$ cat src/rtl/leaf_bridge_pkg.sv
// leaf_bridge_pkg
//   Shared definitions for leaf_stream_bridge: the control FSM state encoding
//   and the length of the post-reset / post-flush wait before the kernel runs.
package leaf_bridge_pkg;

  typedef enum logic [1:0] {
    RST_WAIT = 2'd0,
    RUN      = 2'd1,
    FLUSH    = 2'd2
  } bridge_state_e;

  localparam int RST_WAIT_CYCLES = 2;
  localparam int WAIT_CNT_W      = 2;

endpackage

$ cat src/rtl/stream_fifo.sv
// stream_fifo
//   Single-clock vld/ack FIFO, 2**FIFO_DEPTH_BITS entries, no full or empty
//   bypass. A word written into an empty FIFO is visible on the next cycle.
// Ports:
//   clk, rst_n       clock, asynchronous active-low reset
//   clear            synchronous empty (pointers and count to zero)
//   enable           gates wr_ack; low means no word is accepted
//   wr_data/wr_vld   write side, wr_ack = not full and enabled
//   rd_data/rd_vld   read side, rd_vld = not empty, rd_data = head (0 when empty)
//   rd_ack           consumer accepts the head word
module stream_fifo #(
  parameter int PAYLOAD_BITS    = 32,
  parameter int FIFO_DEPTH_BITS = 2
) (
  input  logic                    clk,
  input  logic                    rst_n,
  input  logic                    clear,
  input  logic                    enable,
  input  logic [PAYLOAD_BITS-1:0] wr_data,
  input  logic                    wr_vld,
  output logic                    wr_ack,
  output logic [PAYLOAD_BITS-1:0] rd_data,
  output logic                    rd_vld,
  input  logic                    rd_ack
);

  localparam int DEPTH = 1 << FIFO_DEPTH_BITS;
  localparam logic [FIFO_DEPTH_BITS:0] FULL_CNT = (FIFO_DEPTH_BITS+1)'(DEPTH);

  logic [PAYLOAD_BITS-1:0]    mem [DEPTH];
  logic [FIFO_DEPTH_BITS-1:0] wr_ptr;
  logic [FIFO_DEPTH_BITS-1:0] rd_ptr;
  logic [FIFO_DEPTH_BITS:0]   count;
  logic                       push;
  logic                       pop;

  // Full refuses a push even when a pop happens in the same cycle.
  assign wr_ack  = enable && (count != FULL_CNT);
  assign rd_vld  = (count != '0);
  // Forcing zero while empty keeps the data output clean after reset/flush.
  assign rd_data = rd_vld ? mem[rd_ptr] : '0;
  assign push    = wr_vld && wr_ack;
  assign pop     = rd_vld && rd_ack;

  always_ff @(posedge clk or negedge rst_n) begin
    if (!rst_n) begin
      wr_ptr <= '0;
      rd_ptr <= '0;
      count  <= '0;
    end else if (clear) begin
      wr_ptr <= '0;
      rd_ptr <= '0;
      count  <= '0;
    end else begin
      if (push) wr_ptr <= wr_ptr + 1'b1;
      if (pop)  rd_ptr <= rd_ptr + 1'b1;
      case ({push, pop})
        2'b10:   count <= count + 1'b1;
        2'b01:   count <= count - 1'b1;
        default: count <= count;
      endcase
    end
  end

  // Storage carries no reset; validity is tracked entirely by count.
  always_ff @(posedge clk) begin
    if (push) mem[wr_ptr] <= wr_data;
  end

endmodule

$ cat src/rtl/leaf_stream_bridge.sv
// leaf_stream_bridge
//   Buffered bridge between the leaf_interface user side and an HLS kernel
//   with ap_vld/ap_ack streams. One FIFO per channel in each direction, an
//   ap_start control FSM (RST_WAIT -> RUN -> FLUSH -> RST_WAIT) and one
//   accepted-word counter per channel.
// Ports:
//   clk_user, reset_n                     clock, asynchronous active-low reset
//   flush                                 one-cycle request, honoured in RUN only
//   dout_leaf_interface2user / vld_interface2user / ack_user2interface
//                                         interface -> bridge, per input channel
//   kernel_in_data / kernel_in_vld / kernel_in_ack
//                                         bridge -> kernel, per input channel
//   kernel_out_data / kernel_out_vld / kernel_out_ack
//                                         kernel -> bridge, per output channel
//   din_leaf_user2interface / vld_user2interface / ack_interface2user
//                                         bridge -> interface, per output channel
//   ap_start                              high while in RUN
//   xfer_count                            per-channel push counters, inputs first
module leaf_stream_bridge
  import leaf_bridge_pkg::*;
#(
  parameter int NUM_IN_PORTS    = 2,
  parameter int NUM_OUT_PORTS   = 2,
  parameter int PAYLOAD_BITS    = 32,
  parameter int FIFO_DEPTH_BITS = 2,
  parameter int COUNT_BITS      = 16
) (
  input  logic                                             clk_user,
  input  logic                                             reset_n,
  input  logic                                             flush,
  input  logic [NUM_IN_PORTS*PAYLOAD_BITS-1:0]             dout_leaf_interface2user,
  input  logic [NUM_IN_PORTS-1:0]                          vld_interface2user,
  output logic [NUM_IN_PORTS-1:0]                          ack_user2interface,
  output logic [NUM_IN_PORTS*PAYLOAD_BITS-1:0]             kernel_in_data,
  output logic [NUM_IN_PORTS-1:0]                          kernel_in_vld,
  input  logic [NUM_IN_PORTS-1:0]                          kernel_in_ack,
  input  logic [NUM_OUT_PORTS*PAYLOAD_BITS-1:0]            kernel_out_data,
  input  logic [NUM_OUT_PORTS-1:0]                         kernel_out_vld,
  output logic [NUM_OUT_PORTS-1:0]                         kernel_out_ack,
  output logic [NUM_OUT_PORTS*PAYLOAD_BITS-1:0]            din_leaf_user2interface,
  output logic [NUM_OUT_PORTS-1:0]                         vld_user2interface,
  input  logic [NUM_OUT_PORTS-1:0]                         ack_interface2user,
  output logic                                             ap_start,
  output logic [(NUM_IN_PORTS+NUM_OUT_PORTS)*COUNT_BITS-1:0] xfer_count
);

  localparam int NCH = NUM_IN_PORTS + NUM_OUT_PORTS;

  bridge_state_e           state;
  bridge_state_e           state_nxt;
  logic [WAIT_CNT_W-1:0]   wait_cnt;
  logic [WAIT_CNT_W-1:0]   wait_nxt;
  logic                    run_en;
  logic                    fifo_clear;
  logic [NCH-1:0]          fifo_push;
  logic [COUNT_BITS-1:0]   xfer_cnt [NCH];

  // Control FSM: state register
  always_ff @(posedge clk_user or negedge reset_n) begin
    if (!reset_n) begin
      state    <= RST_WAIT;
      wait_cnt <= '0;
    end else begin
      state    <= state_nxt;
      wait_cnt <= wait_nxt;
    end
  end

  // Control FSM: next state. Coming out of async reset the first cycle is
  // spent absorbing the deassertion, so the wait counter starts one lower
  // than it does when re-entering RST_WAIT from FLUSH.
  always_comb begin
    state_nxt = state;
    wait_nxt  = wait_cnt;
    unique case (state)
      RST_WAIT: begin
        if (wait_cnt == WAIT_CNT_W'(RST_WAIT_CYCLES)) begin
          state_nxt = RUN;
          wait_nxt  = '0;
        end else begin
          wait_nxt  = wait_cnt + 1'b1;
        end
      end
      RUN: begin
        if (flush) state_nxt = FLUSH;
      end
      FLUSH: begin
        state_nxt = RST_WAIT;
        wait_nxt  = WAIT_CNT_W'(1);
      end
      default: begin
        state_nxt = RST_WAIT;
        wait_nxt  = '0;
      end
    endcase
  end

  assign run_en   = (state == RUN);
  assign ap_start = run_en;
  // Clearing on the sampling edge already empties the FIFOs so every vld is
  // low throughout the FLUSH cycle; FLUSH itself clears once more.
  assign fifo_clear = (run_en && flush) || (state == FLUSH);

  for (genvar i = 0; i < NUM_IN_PORTS; i++) begin : g_in
    stream_fifo #(
      .PAYLOAD_BITS   (PAYLOAD_BITS),
      .FIFO_DEPTH_BITS(FIFO_DEPTH_BITS)
    ) u_fifo (
      .clk    (clk_user),
      .rst_n  (reset_n),
      .clear  (fifo_clear),
      .enable (run_en),
      .wr_data(dout_leaf_interface2user[i*PAYLOAD_BITS +: PAYLOAD_BITS]),
      .wr_vld (vld_interface2user[i]),
      .wr_ack (ack_user2interface[i]),
      .rd_data(kernel_in_data[i*PAYLOAD_BITS +: PAYLOAD_BITS]),
      .rd_vld (kernel_in_vld[i]),
      .rd_ack (kernel_in_ack[i])
    );
    assign fifo_push[i] = vld_interface2user[i] && ack_user2interface[i];
  end

  for (genvar j = 0; j < NUM_OUT_PORTS; j++) begin : g_out
    stream_fifo #(
      .PAYLOAD_BITS   (PAYLOAD_BITS),
      .FIFO_DEPTH_BITS(FIFO_DEPTH_BITS)
    ) u_fifo (
      .clk    (clk_user),
      .rst_n  (reset_n),
      .clear  (fifo_clear),
      .enable (run_en),
      .wr_data(kernel_out_data[j*PAYLOAD_BITS +: PAYLOAD_BITS]),
      .wr_vld (kernel_out_vld[j]),
      .wr_ack (kernel_out_ack[j]),
      .rd_data(din_leaf_user2interface[j*PAYLOAD_BITS +: PAYLOAD_BITS]),
      .rd_vld (vld_user2interface[j]),
      .rd_ack (ack_interface2user[j])
    );
    assign fifo_push[NUM_IN_PORTS+j] = kernel_out_vld[j] && kernel_out_ack[j];
  end

  // Transfer counters: one per FIFO, wrapping, cleared together with the FIFOs
  always_ff @(posedge clk_user or negedge reset_n) begin
    if (!reset_n) begin
      for (int c = 0; c < NCH; c++) xfer_cnt[c] <= '0;
    end else begin
      for (int c = 0; c < NCH; c++) begin
        if (fifo_clear)        xfer_cnt[c] <= '0;
        else if (fifo_push[c]) xfer_cnt[c] <= xfer_cnt[c] + 1'b1;
      end
    end
  end

  for (genvar c = 0; c < NCH; c++) begin : g_cnt
    assign xfer_count[c*COUNT_BITS +: COUNT_BITS] = xfer_cnt[c];
  end

endmodule

$ cat config.mk
export PLATFORM = ihp-sg13g2
export DESIGN_NAME = leaf_stream_bridge
export DESIGN_NICKNAME = d
export VERILOG_FILES = /design/src/rtl/leaf_bridge_pkg.sv /design/src/rtl/stream_fifo.sv /design/src/rtl/leaf_stream_bridge.sv
export SDC_FILE = /design/constraint.sdc
export NUM_CORES = 1
export LEC_CHECK = 0
export ABC_AREA = 0
export BUFFER_PORTS_ARGS = -buffer_cell sg13g2_buf_4
export CAP_MARGIN = 20
export CORE_MARGIN = 22
export CORE_UTILIZATION = 54
export CTS_CLUSTER_DIAMETER = 40
export DETAILED_ROUTE_END_ITERATION = 6
export GPL_TIMING_DRIVEN = 0
export PLACE_DENSITY = 0.82
export SLEW_MARGIN = 0
export SYNTH_ARGS = -nofsm -noshare
export SYNTH_HDL_FRONTEND = slang
export SYNTH_SLANG_ARGS = --single-unit
$ cat constraint.sdc
create_clock -name clk_user -period 1.56 [get_ports clk_user]
set_clock_uncertainty 0.05 [all_clocks]
set_input_delay 0.468 -clock clk_user [delete_from_list [all_inputs] [get_ports clk_user]]
set_output_delay 0.468 -clock clk_user [all_outputs]
set_load 0.05 [all_outputs]
---- Word level (Yosys, flattened, before mapping) ----
Memories as Yosys holds them, arrays and structs flattened.
Index checks and enable logic that the tools add are counted.
operators by class
  add/sub/neg operators ................... 21
  eq/ne operators ......................... 17
  mux-type cells .......................... 49
  reductions and logical operators ........ 32
operator list
  operator                                                             count
  16-bit 2-to-1 mux                                                    8
  32-bit 2-to-1 mux                                                    4
  16-bit by 1-bit adder with 16-bit output (second input constant)     4
  2-bit 2-to-1 mux                                                     19
  3-bit one-hot mux with 2 select lines                                4
  3-bit nonzero test                                                   8
  2-bit by 1-bit adder with 2-bit output (second input constant)       9
  2-bit nonzero test                                                   8
  1-bit logical AND                                                    13
  3-bit by 1-bit adder with 3-bit output (second input constant)       4
  2-bit == test (second input constant)                                6
  3-bit 2-to-1 mux                                                     4
  3-bit inequality test (second input constant)                        4
  3-bit by 1-bit subtractor with 3-bit output (second input constant)  4
  2-bit by 1-bit == test with 1-bit output (second input constant)     5
  1-bit 2-to-1 mux                                                     8
  2-bit one-hot mux with 3 select lines                                1
  2-bit inequality test (second input constant)                        2
  2-bit one-hot mux with 2 select lines                                1
  2-bit zero test                                                      1
  2-bit AND reduction                                                  1
  1-bit logical OR                                                     1
word-level totals
  bits in registers ....................... 96
  bits in writable memories ............... 512
  input port bits ......................... 139
  output and inout bits ................... 201
  logic and storage cells ................. 141
  memories ................................ 4
memories
  memory               depth  width  read ports  clocked after memory_dff  write ports  RTL line           RTL
  g_in[0].u_fifo.mem   4      32     1           0                         1            stream_fifo.sv:30  logic [PAYLOAD_BITS-1:0] mem [DEPTH];
  g_in[1].u_fifo.mem   4      32     1           0                         1            stream_fifo.sv:30
  g_out[0].u_fifo.mem  4      32     1           0                         1            stream_fifo.sv:30
  g_out[1].u_fifo.mem  4      32     1           0                         1            stream_fifo.sv:30

---- Logic depth before layout (Yosys ltp) ----
Gate-level depths: netlist (run 1).
  depth after elaboration ................. 6
  gate-level depth with buffers ........... 10
  depth with buffers taken out ............ 6

---- Cells and area by module ----
Synthesis (run 1) repeated with hierarchy kept, for this count alone.
unflattened totals
  cell total of the unflattened synthesis .. 1,948
  area, all modules ....................... 51,851.9 um^2
by module, submodules not included
  module                             times used  cells an instance  area each (um^2)  sequential area each (um^2)
  stream_fifo at g_in[0].u_fifo ...  2           395                11,519.6          6,613.5
  stream_fifo at g_in[1].u_fifo ...  2           404                11,309.2          6,613.5
  leaf_stream_bridge                 1           350                6,194.3           3,331.2

---- Worst setup path after synthesis (run 1) ----
OpenSTA, ideal clock, no wires.
  path kind ............................... register to output
  from .................................... reg g_out[1].u_fifo.rd_ptr[0]
  to ...................................... out din_leaf_user2interface[53]
  data arrival time ....................... 1,087 ps
  data required time ...................... 1,042 ps
  slack ................................... -45 ps
  stages on the path, launching flop included .. 5
  path buffers ............................ 2
  cell sequence ........................... dfrbpq_1 buf_2 buf_2 mux4_1 nor2b_1
on the way
  word-level cells in the longest chain between the ends .. 2
RTL lines
  what                      RTL line                  RTL
  start: declaration        stream_fifo.sv:32         logic [FIFO_DEPTH_BITS-1:0] rd_ptr;
  start signal: assignment  stream_fifo.sv:56         if (pop) rd_ptr <= rd_ptr + 1'b1;
  memory read 4 x 32 bit    n/a
  32-bit 2-to-1 mux         stream_fifo.sv:41         assign rd_data = rd_vld ? mem[rd_ptr] : '0;
  end: declaration          leaf_stream_bridge.sv:40  output logic [NUM_OUT_PORTS*PAYLOAD_BITS-1:0] din_leaf_user2interface,
No other way between the ends.

---- Final worst setup path (run 1) ----
  from .................................... reg state[0]
  to ...................................... mem g_out[1].u_fifo.mem[1][10]
on the way
  word-level cells in the longest chain between the ends .. 5
RTL lines
  what                                      RTL line                  RTL
  start: declaration                        leaf_stream_bridge.sv:49  bridge_state_e state;
  start signal: assignment                  leaf_stream_bridge.sv:64  state <= state_nxt;
  2-bit by 1-bit == test with 1-bit output  leaf_stream_bridge.sv:98  assign run_en = (state == RUN);
  1-bit logical AND                         stream_fifo.sv:38         assign wr_ack = enable && (count != FULL_CNT);
  1-bit logical AND                         stream_fifo.sv:42         assign push = wr_vld && wr_ack;
  1-bit 2-to-1 mux                          stream_fifo.sv:67         if (push) mem[wr_ptr] <= wr_data;
  1-bit 2-to-1 mux (not written as such)    stream_fifo.sv:67
  end: declaration                          stream_fifo.sv:30
No other way between the ends.

==> results of run 1 <==
==> state kept, by name, indices dropped and copies added (netlist names) <==
| register | count |
|---|---|
| g_in.u_fifo.wr_ptr | 4 |
| g_in.u_fifo.rd_ptr | 4 |
| g_out.u_fifo.mem | 256 |
| g_out.u_fifo.rd_ptr | 4 |
| g_in.u_fifo.count | 6 |
| xfer_count | 64 |
| g_out.u_fifo.wr_ptr | 4 |
| g_in.u_fifo.mem | 256 |
| g_out.u_fifo.count | 6 |
| wait_cnt | 2 |
| state | 2 |
==> layout make-up <==
cell class | count | area (um^2)
plain buffers | 166 | 3890
clock buffers | 200 | 8720
inverters | 24 | 187
fillers | 2389 | 16000
multi-input cells | 1165 | 19900
repair buffers | 727 | 13700
tie cells | 512 | 3720
flip-flops and latches | 608 | 29800
clock inverters | 54 | 374
==> final timing paths <==
kind	end	slack, ns	start
max	g_out[1].u_fifo.mem[1][10]	-0.36	state[0]
min	g_out[0].u_fifo.mem[3][16]	0.21	kernel_out_data[16]
max reg2reg	g_out[1].u_fifo.mem[1][10]	-0.36	state[0]
min reg2reg	g_in[1].u_fifo.mem[3][4]	0.26	g_in[1].u_fifo.mem[3][4]
max in group asynchronous	xfer_count[48]	0.19	reset_n
min in group asynchronous	xfer_count[6]	0.65	reset_n
==> power by group <==
part	switching [uW]	internal, uW	total (uW)
clock	7200	18000	25200
combinational	9600	14700	24300
sequential	2560	28800	31400
total	19400	61600	80900
==> routing by layer <==
layer   track usage  share of wire  vias up
Metal3        0.209           0.41     1118
Metal5            0         0.0010        -
Metal2        0.336           0.53    11500
Metal1            -              -    10100
Metal4      0.00418          0.061       16
==> cell families (layout without fill, tap and decap cells) <==
| group | after synthesis | count (layout) | synth area share |
|---|---|---|---|
| AO/OA/AOI/OAI | 48 | 48 | 0.00939 |
| other | 1 | 512 | 0.000139 |
| flip-flops | 608 | 608 | 0.569 |
| buffers and inverters | 224 | 1171 | 0.0599 |
| XOR/XNOR | 75 | 75 | 0.0208 |
| multiplexers | 643 | 643 | 0.272 |
| AND/OR/NAND/NOR | 399 | 399 | 0.0688 |
==> cells in the mapped netlist (all sizes together), types with 14 or more instances <==
| cell | instances | area, um^2 |
|---|---|---|
| a21oi | 25 | 249 |
| and2 | 72 | 653 |
| buf | 200 | 3000 |
| dfrbpq | 608 | 29800 |
| inv | 24 | 136 |
| mux2 | 515 | 9350 |
| mux4 | 128 | 4880 |
| nand2 | 36 | 272 |
| nand3 | 29 | 263 |
| nand4 | 18 | 196 |
| nor2 | 93 | 679 |
| nor2b | 68 | 617 |
| nor3 | 20 | 196 |
| nor4 | 23 | 261 |
| o21ai | 14 | 127 |
| xnor2 | 44 | 639 |
| xor2 | 31 | 450 |
==> per-stage QoR <==
step	TNS, ns	hold WS (ns)
detailed placement	-224.13	0.259
global placement	-17.33	0.258
CTS	-100.70	0.131
floorplan	0	0.249
global route	-162.35	0.0790
finish	-110.84	0.209
==> critical path, cell delays in order (launching register included) <==
cell	delay [ns]
dfrbpq_2	0.20
buf_16	0.08
buf_8	0.06
buf_8	0.06
buf_8	0.06
buf_8	0.06
nand3b_1	0.07
buf_2	0.10
a21oi_2	0.09
buf_1	0.10
nand2_2	0.07
or2_1	0.14
buf_8	0.10
buf_8	0.08
buf_1	0.22
mux2_1	0.22
==> repair_timing <==
item,CTS,global route
hold buffers,0,61
gates resized for setup,605,259
endpoints found under the setup margin,668,735
hold endpoints to repair,0,230
pin swaps,30,52
setup buffers,126,116
==> flow_summary.json, run 1 <==
{
  "place.gp.congestion": 0.580,
  "slew_headroom": 0.860,
  "numCtsBuffers": 169,
  "overflow": 0,
  "taps": 0,
  "final_area_mm2": 0.0804,
  "arrival_ns": 2.14,
  "tightest_slew_ns": 0.352,
  "grt_start_max_net_pins": 17,
  "die_area_mm2": 0.126,
  "cp_max_fo": 8,
  "area_delta_synth_final_pct": 53.6,
  "vias_per_cell": 6.57,
  "cts_tree": "done",
  "ys.flop_type": "dfrbpq_1",
  "grt_pass1_vias": 22300,
  "setup_viol": 639,
  "irDropWorstVdd_uv": 33500,
  "hold_path_depth": 2,
  "finalNetCount": 3512,
  "antenna_found_initial": 0,
  "final_common_cell": "dfrbpq_1",
  "placed_cells": 2963,
  "required_ns": 1.78,
  "dieHeight_um": 355,
  "worstSetupPathType": "reg -> reg",
  "place_area_mm2": 0.0620,
  "vias": 22700,
  "synthCells": 1998,
  "drcViolationCount": 0,
  "drt_wl_total_mm": 153,
  "seq_area_frac_synth": 0.569,
  "leakagePower_uw": 2.12,
  "cts.sinks": 608,
  "clkSlewWorstSetupHoldPaths_ns": 0.03,
  "report.final.slew_viol_count": 0,
  "ant_nets": 0,
  "synth_area_per_cell_um2": 26.2,
  "h-tree-depth": 5,
  "min_period_ns": 1.92,
  "synth.cell_area_mm2": 0.0523,
  "pwr_density_cell_mw_per_mm2": 1010,
  "power_uw": 80900,
  "post-route-period-util": 1.23,
  "fmaxAchievable_mhz": 520,
  "violations": "fanout limit, setup timing",
  "layoutNonFillerInstCount": 3456,
  "grt_setup_unrepaired": "yes",
  "io_pins": 340,
  "die_w_um": 355,
  "clockRootBuffer": "buf_16",
  "finish.utilization": 0.834,
  "synth.distinct_cells": 41,
  "clkLatencyLatePin_ns": 0.41,
  "endpoint_kind": "flip-flop",
  "drt_iter0_drc": 1771,
  "hold_path.class": "in -> reg",
  "wl_metal4_mm": 9.28,
  "max_cap_violations": 0,
  "ys_warn_count": 1,
  "drt-pass1-iter-count": 5,
  "rows": 82,
  "core-area_mm2": 0.0964,
  "wl_metal2_mm": 80.9,
  "cts_buffer_depth": 4,
  "initial_utilization": 0.543,
  "post-place-ws_ns": -0.655,
  "drv_fanout": 1,
  "grt_util_all_layers": 0.134,
  "synth-seq-cells": 608,
  "finalHoldViolCount": 0,
  "start_kind": "flip-flop",
  "fin_ws_ns": -0.363,
  "grt_pass1_wl_mm": 192,
  "hpwlAfterDp_mm": 79.2,
  "io_buffers": 335,
  "dr_wl_metal3_mm": 62.7,
  "antenna_cells": 0,
  "run_status": "finished with violations",
  "reg2reg_depth": 15,
  "wl_per_cell_um": 44.3,
  "mostFrequentLayoutCells": "dfrbpq_1, mux2_1, tiehi, buf_16, buf_8",
  "drive_gt1_frac": 0.310
}
No activity file was read; power rests on OpenSTA's default activity.
==> run 2: changes to the inputs <==
--- a/config.mk
+++ b/config.mk
@@ -17,4 +17,5 @@
 export SLEW_MARGIN = 0
 export SYNTH_ARGS = -nofsm -noshare
 export SYNTH_HDL_FRONTEND = slang
+export SYNTH_HIERARCHICAL = 1
 export SYNTH_SLANG_ARGS = --single-unit
==> run 2 against run 1 <==
Compared with the run above: the run still ends with fanout limit, setup timing unresolved; sequential power is essentially flat; worst hold slack improved by 0.046 ns; critical path depth decreased by 9; global-route usage is 1.1 points lower; synthesized cell count is 2.5% lower; area after synthesis shrank 0.93%; setup slack improved by 0.094 ns; register-to-register slack improved by 0.14 ns; wire length shrank 5.9%; non-clock buffer count decreased by 93; largest cell class unchanged; final cell count decreased by 3.6%; core utilization decreased by 2.0 points.
==> flow_summary.json, run 2 <==
{
  "run_status": "finished with violations",
  "violations": "fanout limit, setup timing",
  "cts_tree": "done",
  "initial_utilization": 0.547,
  "vias": 21900,
  "synth_xor_area_frac": 0.0146,
  "min_period_ns": 1.83,
  "place.gp.congestion": 0.594,
  "yosysTopAreaCellShare": 0.574,
  "hold_path.class": "reg -> reg",
  "dieHeight_um": 354,
  "cp-startpoint": "g_out[0].u_fifo/count[0]",
  "post-route-period-util": 1.17,
  "numCtsBuffers": 129,
  "r2r_start": "state[0]",
  "grt_start_max_net_pins": 17,
  "finalNetCount": 3384,
  "synth_comb_area_leader": "multiplexers",
  "drcViolationCount": 0,
  "gr-max-usage-layer": "Metal2",
  "drv_fanout": 1,
  "drt-pass1-iter-count": 4,
  "taps": 0,
  "finish.utilization": 0.813,
  "vias_per_cell": 6.58,
  "synth.cell_area_mm2": 0.0519,
  "setup_viol": 484,
  "endpoint_kind": "output port",
  "h-tree-depth": 4,
  "synth_area_leader_cell": "dfrbpq_1",
  "synth-seq-cells": 608,
  "clockRootBuffer": "buf_16",
  "drive_gt1_frac": 0.296,
  "tns_ns": -52.49,
  "io_buffers": 337,
  "antenna_cells": 0,
  "min_from": "state[1]",
  "yosysMostFrequentCell": "dfrbpq_1",
  "worstSetupPathType": "reg -> out",
  "hpwlAfterDp_mm": 80.3,
  "drt_iter0_drc": 1491,
  "muxShareOfSynthArea": 0.275,
  "synthCells": 1948,
  "required_ns": 1.04,
  "grt_setup_unrepaired": "yes",
  "synth_compound_area_frac": 0.0179,
  "metal4_usage": 0.00131,
  "synth_area_leaders": "dfrbpq_1, mux2_1, mux4_1",
  "ant_nets": 0,
  "reg2reg_depth": 11,
  "pwr_density_cell_mw_per_mm2": 924,
  "ys_warn_count": 7,
  "synth_area_per_cell_um2": 26.6,
  "final_common_cell": "dfrbpq_1",
  "reg2reg_to": "xfer_count[9]",
  "reg2reg_slack_ns": -0.22,
  "mostFrequentLayoutCells": "dfrbpq_1, tiehi, mux2_1, buf_8, buf_16",
  "seq_area_frac_synth": 0.574,
  "nFillCells": 2448,
  "grt_pass1_wl_mm": 178,
  "clkLatencyLatePin_ns": 0.37,
  "yosys.area_share.simple": 0.0702,
  "grt_pass1_vias": 21400,
  "fmaxAchievable_mhz": 547,
  "arrival_ns": 1.31,
  "irDropWorstVdd_uv": 12200,
  "antenna_found_initial": 0,
  "die_w_um": 354,
  "core-area_mm2": 0.0948,
  "synth.distinct_cells": 41,
  "die_area_mm2": 0.125,
  "grt_util_metal3": 0.202,
  "wl_per_cell_um": 43.2,
  "cp_max_fo": 8,
  "grt_use_metal2": 0.299,
  "area_delta_synth_final_pct": 48.7,
  "finalHoldViolCount": 0,
  "yosys-top-cells-count": "dfrbpq_1, mux2_1, and2_1, mux4_1, nor2_1",
  "rows": 81,
  "grt_util_all_layers": 0.123,
  "fin_ws_ns": -0.269,
  "crit_end": "din_leaf_user2interface[23]",
  "max_cap_violations": 0,
  "tightest_slew_ns": 0.335,
  "start_kind": "flip-flop",
  "cts.sinks": 608,
  "ys.flop_type": "dfrbpq_1",
  "overflow": 0,
  "slew_headroom": 0.866,
  "leakagePower_uw": 2.15,
  "clkSlewWorstSetupHoldPaths_ns": 0.02,
  "report.final.slew_viol_count": 0,
  "cts_buffer_depth": 3,
  "drt_wl_total_mm": 144,
  "io_pins": 340
}
[run 2: cell types whose count changed in the layout (fill, tap and decap cells not counted), sizes merged, moves of 17 or more]
cell	delta
o21ai	+18
or3	+22
nor2	-29
nor2b	-54
buf	-74
xnor2	-25
nor4	-17
and2	+71
a21oi	+28
dlygate4sd3	-61
[run 2: kinds of logic (layout without fill, tap and decap cells)]
| family | Yosys count | count (layout) |
|---|---|---|
| AO/OA/AOI/OAI | 96 | 96 |
| XOR/XNOR | 52 | 52 |
| buffers and inverters | 163 | 1038 |
| flip-flops | 608 | 608 |
| multiplexers | 644 | 644 |
| other | 4 | 512 |
| AND/OR/NAND/NOR | 381 | 381 |
[run 2: timing repair]
action                                  4_1_cts  5_1_grt
gates resized for setup                     588      285
pin swaps                                    69       78
endpoints found under the setup margin      741      672
hold buffers                                  0        0
setup buffers                               122      121
[run 2: power by group]
| part | internal (uW) | switching [uW] |
|---|---|---|
| combinational | 11700 | 7720 |
| sequential | 29000 | 2600 |
| clock | 13900 | 6230 |
[run 2: final cells by class]
class                           count  area, um^2  area share
Sequential cell                   608       29800       0.387
Multi-Input combinational cell   1173       19800       0.257
Timing Repair Buffer              677       12900       0.168
Clock buffer                      158        6710      0.0870
Tie cell                          512        3720      0.0482
Buffer                            123        3510      0.0456
Clock inverter                     59         432     0.00560
Inverter                           21         127     0.00165
[run 2: metrics by stage]
step,hold WS [ns],instance area [um^2],cells,worst slack (ns),power [uW]
finish,0.255,77100,3331,-0.269,71200
CTS,0.203,73600,3235,-0.283,68000
global placement,0.258,60700,2793,-0.523,44100
floorplan,0.249,55800,2456,-0.341,40700
detailed placement,0.259,61600,2916,-0.699,45000
global route,0.139,77100,3331,-0.390,72800
[run 2: worst max-delay path, cell delays in order (launching register included)]
cell and delay [ns]:
dfrbpq_2 0.19, buf_8 0.08, or3_2 0.28, buf_8 0.12, buf_16 0.08, and2_2 0.12
buf_8 0.10
[run 2: how the worst min path moves through the flow]
| stage | slack [ns] | end | cells after the start |
|---|---|---|---|
| 6_report | 0.25 | state[0] | 1 |
| 5_1_grt | 0.14 | g_in[0].u_fifo/mem[3][12] | 2 |
| 4_1_cts | 0.20 | g_in[0].u_fifo/mem[2][22] | 2 |
| 3_5_place_dp | 0.26 | g_in[0].u_fifo/mem[0][22] | 1 |
| 3_3_place_gp | 0.26 | g_out[1].u_fifo/mem[3][26] | 1 |
| 2_1_floorplan | 0.25 | g_in[1].u_fifo/mem[1][10] | 1 |
[run 2: routing by layer]
layer / share of wire / vias up / wire, um
Metal1: - / 9911 / -
Metal2: 0.52 / 11100 / 75300
Metal3: 0.43 / 912 / 62000
Metal4: 0.047 / 4 / 6710
Metal5: 0.000069 / - / 10
==> run 3: changes to the inputs <==
--- a/config.mk
+++ b/config.mk
@@ -8,12 +8,15 @@
 export ABC_AREA = 0
 export BUFFER_PORTS_ARGS = -buffer_cell sg13g2_buf_4
 export CAP_MARGIN = 20
-export CORE_MARGIN = 22
-export CORE_UTILIZATION = 54
+export CELL_PAD_IN_SITES_DETAIL_PLACEMENT = 0
+export CELL_PAD_IN_SITES_GLOBAL_PLACEMENT = 1
+export CORE_MARGIN = 20
+export CORE_UTILIZATION = 50
 export CTS_CLUSTER_DIAMETER = 40
 export DETAILED_ROUTE_END_ITERATION = 6
 export GPL_TIMING_DRIVEN = 0
-export PLACE_DENSITY = 0.82
+export MAX_ROUTING_LAYER = Metal4
+export PLACE_DENSITY = 0.87
 export SLEW_MARGIN = 0
 export SYNTH_ARGS = -nofsm -noshare
 export SYNTH_HDL_FRONTEND = slang
==> run 3 against run 2 <==
Compared with the run above: the flow still finishes with violations (fanout limit, setup timing); global-route usage is 3.0 points higher; flip-flop and latch count did not move; via count fell by 6.1%; die area rose by 4.7%; critical path depth did not move; count of clock-buffer cells in the layout up 38; sequential power barely moved; total power up 6.3%; critical endpoint is now din_leaf_user2interface[22].
==> flow_summary.json, run 3 (same netlist as run 2, synthesis figures left out) <==
{
  "numCtsBuffers": 171,
  "die_area_mm2": 0.131,
  "start_kind": "flip-flop",
  "vias": 20600,
  "min_period_ns": 1.88,
  "vias_per_cell": 6.06,
  "grt_setup_unrepaired": "yes",
  "place.gp.congestion": 0.727,
  "cpMostUsedCell": "buf_8",
  "place_area_mm2": 0.0616,
  "ant_nets": 0,
  "nFillCells": 2943,
  "finalHoldViolCount": 0,
  "max_cap_violations": 0,
  "die_w_um": 362,
  "required_ns": 1.04,
  "post-route-period-util": 1.21,
  "post-place-ws_ns": -0.702,
  "report.final.slew_viol_count": 0,
  "clkSlewWorstSetupHoldPaths_ns": 0.02,
  "crit_slowest_cell": "or3_2",
  "run_status": "finished with violations",
  "io_pins": 340,
  "path_cells": "buf_16, or3_2, buf_8, buf_1, and2_2, buf_8",
  "grt_pass1_vias": 21200,
  "endpoint_kind": "output port",
  "taps": 0,
  "drt_iter0_drc": 1027,
  "slew_headroom": 0.824,
  "area_delta_synth_final_pct": 55.7,
  "reg2reg_depth": 8,
  "io_buffers": 337,
  "drv_fanout": 1,
  "cts.sinks": 608,
  "core-area_mm2": 0.102,
  "fmaxAchievable_mhz": 531,
  "leakagePower_uw": 2.46,
  "worstSetupPathType": "reg -> out",
  "clkLatencyLatePin_ns": 0.40,
  "initial_utilization": 0.508,
  "tightest_slew_ns": 0.442,
  "tns_ns": -102.84,
  "hpwlAfterDp_mm": 78.8,
  "irDropWorstVdd_uv": 30500,
  "antenna_found_initial": 0,
  "power_uw": 75700,
  "grt_start_max_net_pins": 17,
  "mostFrequentLayoutCells": "dfrbpq_1, tiehi, mux2_1, buf_16, buf_8",
  "final_area_mm2": 0.0807,
  "finalNetCount": 3449,
  "final_common_cell": "dfrbpq_1",
  "grt_pass1_wl_mm": 169,
  "cts_tree": "done",
  "drt_wl_total_mm": 132,
  "h-tree-depth": 5,
  "setup_viol": 668,
  "crit_path_max_incr_delay_ns": 0.28,
  "hold_path_depth": 2,
  "drcViolationCount": 0,
  "drive_gt1_frac": 0.309,
  "cp_max_fo": 6,
  "fin_ws_ns": -0.323,
  "wl_per_cell_um": 38.8,
  "pwr_density_cell_mw_per_mm2": 938,
  "drt-pass1-iter-count": 5,
  "hold_path.class": "in -> reg",
  "violations": "fanout limit, setup timing",
  "overflow": 0,
  "rows": 84,
  "clockRootBuffer": "buf_16",
  "arrival_ns": 1.37,
  "grt_util_all_layers": 0.153,
  "cts_buffer_depth": 4,
  "antenna_cells": 0,
  "dieHeight_um": 362
}
[run 3: cell types whose count changed in the layout (fill, tap and decap cells not counted), sizes merged]
| cell | change |
|---|---|
| inv | +4 |
| buf | +61 |
[run 3: repair_timing]
| action | CTS | global route |
|---|---|---|
| gates resized for setup | 552 | 422 |
| setup buffers | 112 | 156 |
| setup endpoints to repair | 738 | 638 |
| hold endpoints to repair | 0 | 0 |
| gates cloned | 0 | 0 |
| hold buffers | 0 | 0 |
| pin swaps | 41 | 84 |
[run 3: critical path, delay by kind of cell, from the launching register on]
family                 cells  cell delay [ns]
and+or+nand+nor            2             0.39
buffers and inverters      4             0.37
DFF                        1             0.20
[run 3: final timing paths]
check / start / endpoint / slack (ns)
worst min register to register: g_out[0].u_fifo/mem[0][19] / g_out[0].u_fifo/mem[0][19] / 0.26
worst max-delay path: g_out[0].u_fifo/count[0] / din_leaf_user2interface[22] / -0.32
min in group asynchronous: reset_n / state[0] / 0.57
max in group asynchronous: reset_n / g_out[0].u_fifo/count[0] / 0.20
worst max register to register: state[0] / xfer_count[31] / -0.28
worst min-delay path: dout_leaf_interface2user[50] / g_in[1].u_fifo/mem[2][18] / 0.22
[run 3: stage by stage]
stage           util  hold slack [ns]  cells
5_1_grt        0.790            0.154   3396
6_report       0.790            0.224   3396
3_3_place_gp   0.594            0.258   2793
2_1_floorplan      -            0.249   2456
4_1_cts        0.738            0.159   3270
3_5_place_dp   0.603            0.259   2916
[run 3: layout make-up]
type                       count  area (um^2)  area share
buffer                       119         3640      0.0451
inverter                      21          127     0.00157
timing repair buffer         704        14600       0.180
clock inverter                63          414     0.00513
clock buffer                 196         8540       0.106
tie                          512         3720      0.0460
multi-input combinational   1173        19900       0.246
sequential                   608        29800       0.369
[run 3: per-layer routing]
metal   up-vias  global-route usage  wire, um
Metal2    10100               0.257     69700
Metal5        -                   -         0
Metal1    10100                   -         -
Metal3      441               0.190     58800
Metal4        0             0.00164      3210
[run 3: power breakdown]
group | switching [uW] | internal [uW] | total [uW]
sequential | 2400 | 29000 | 31400
clock | 6870 | 17700 | 24500
combinational | 7350 | 12400 | 19700
total | 16600 | 59100 | 75700
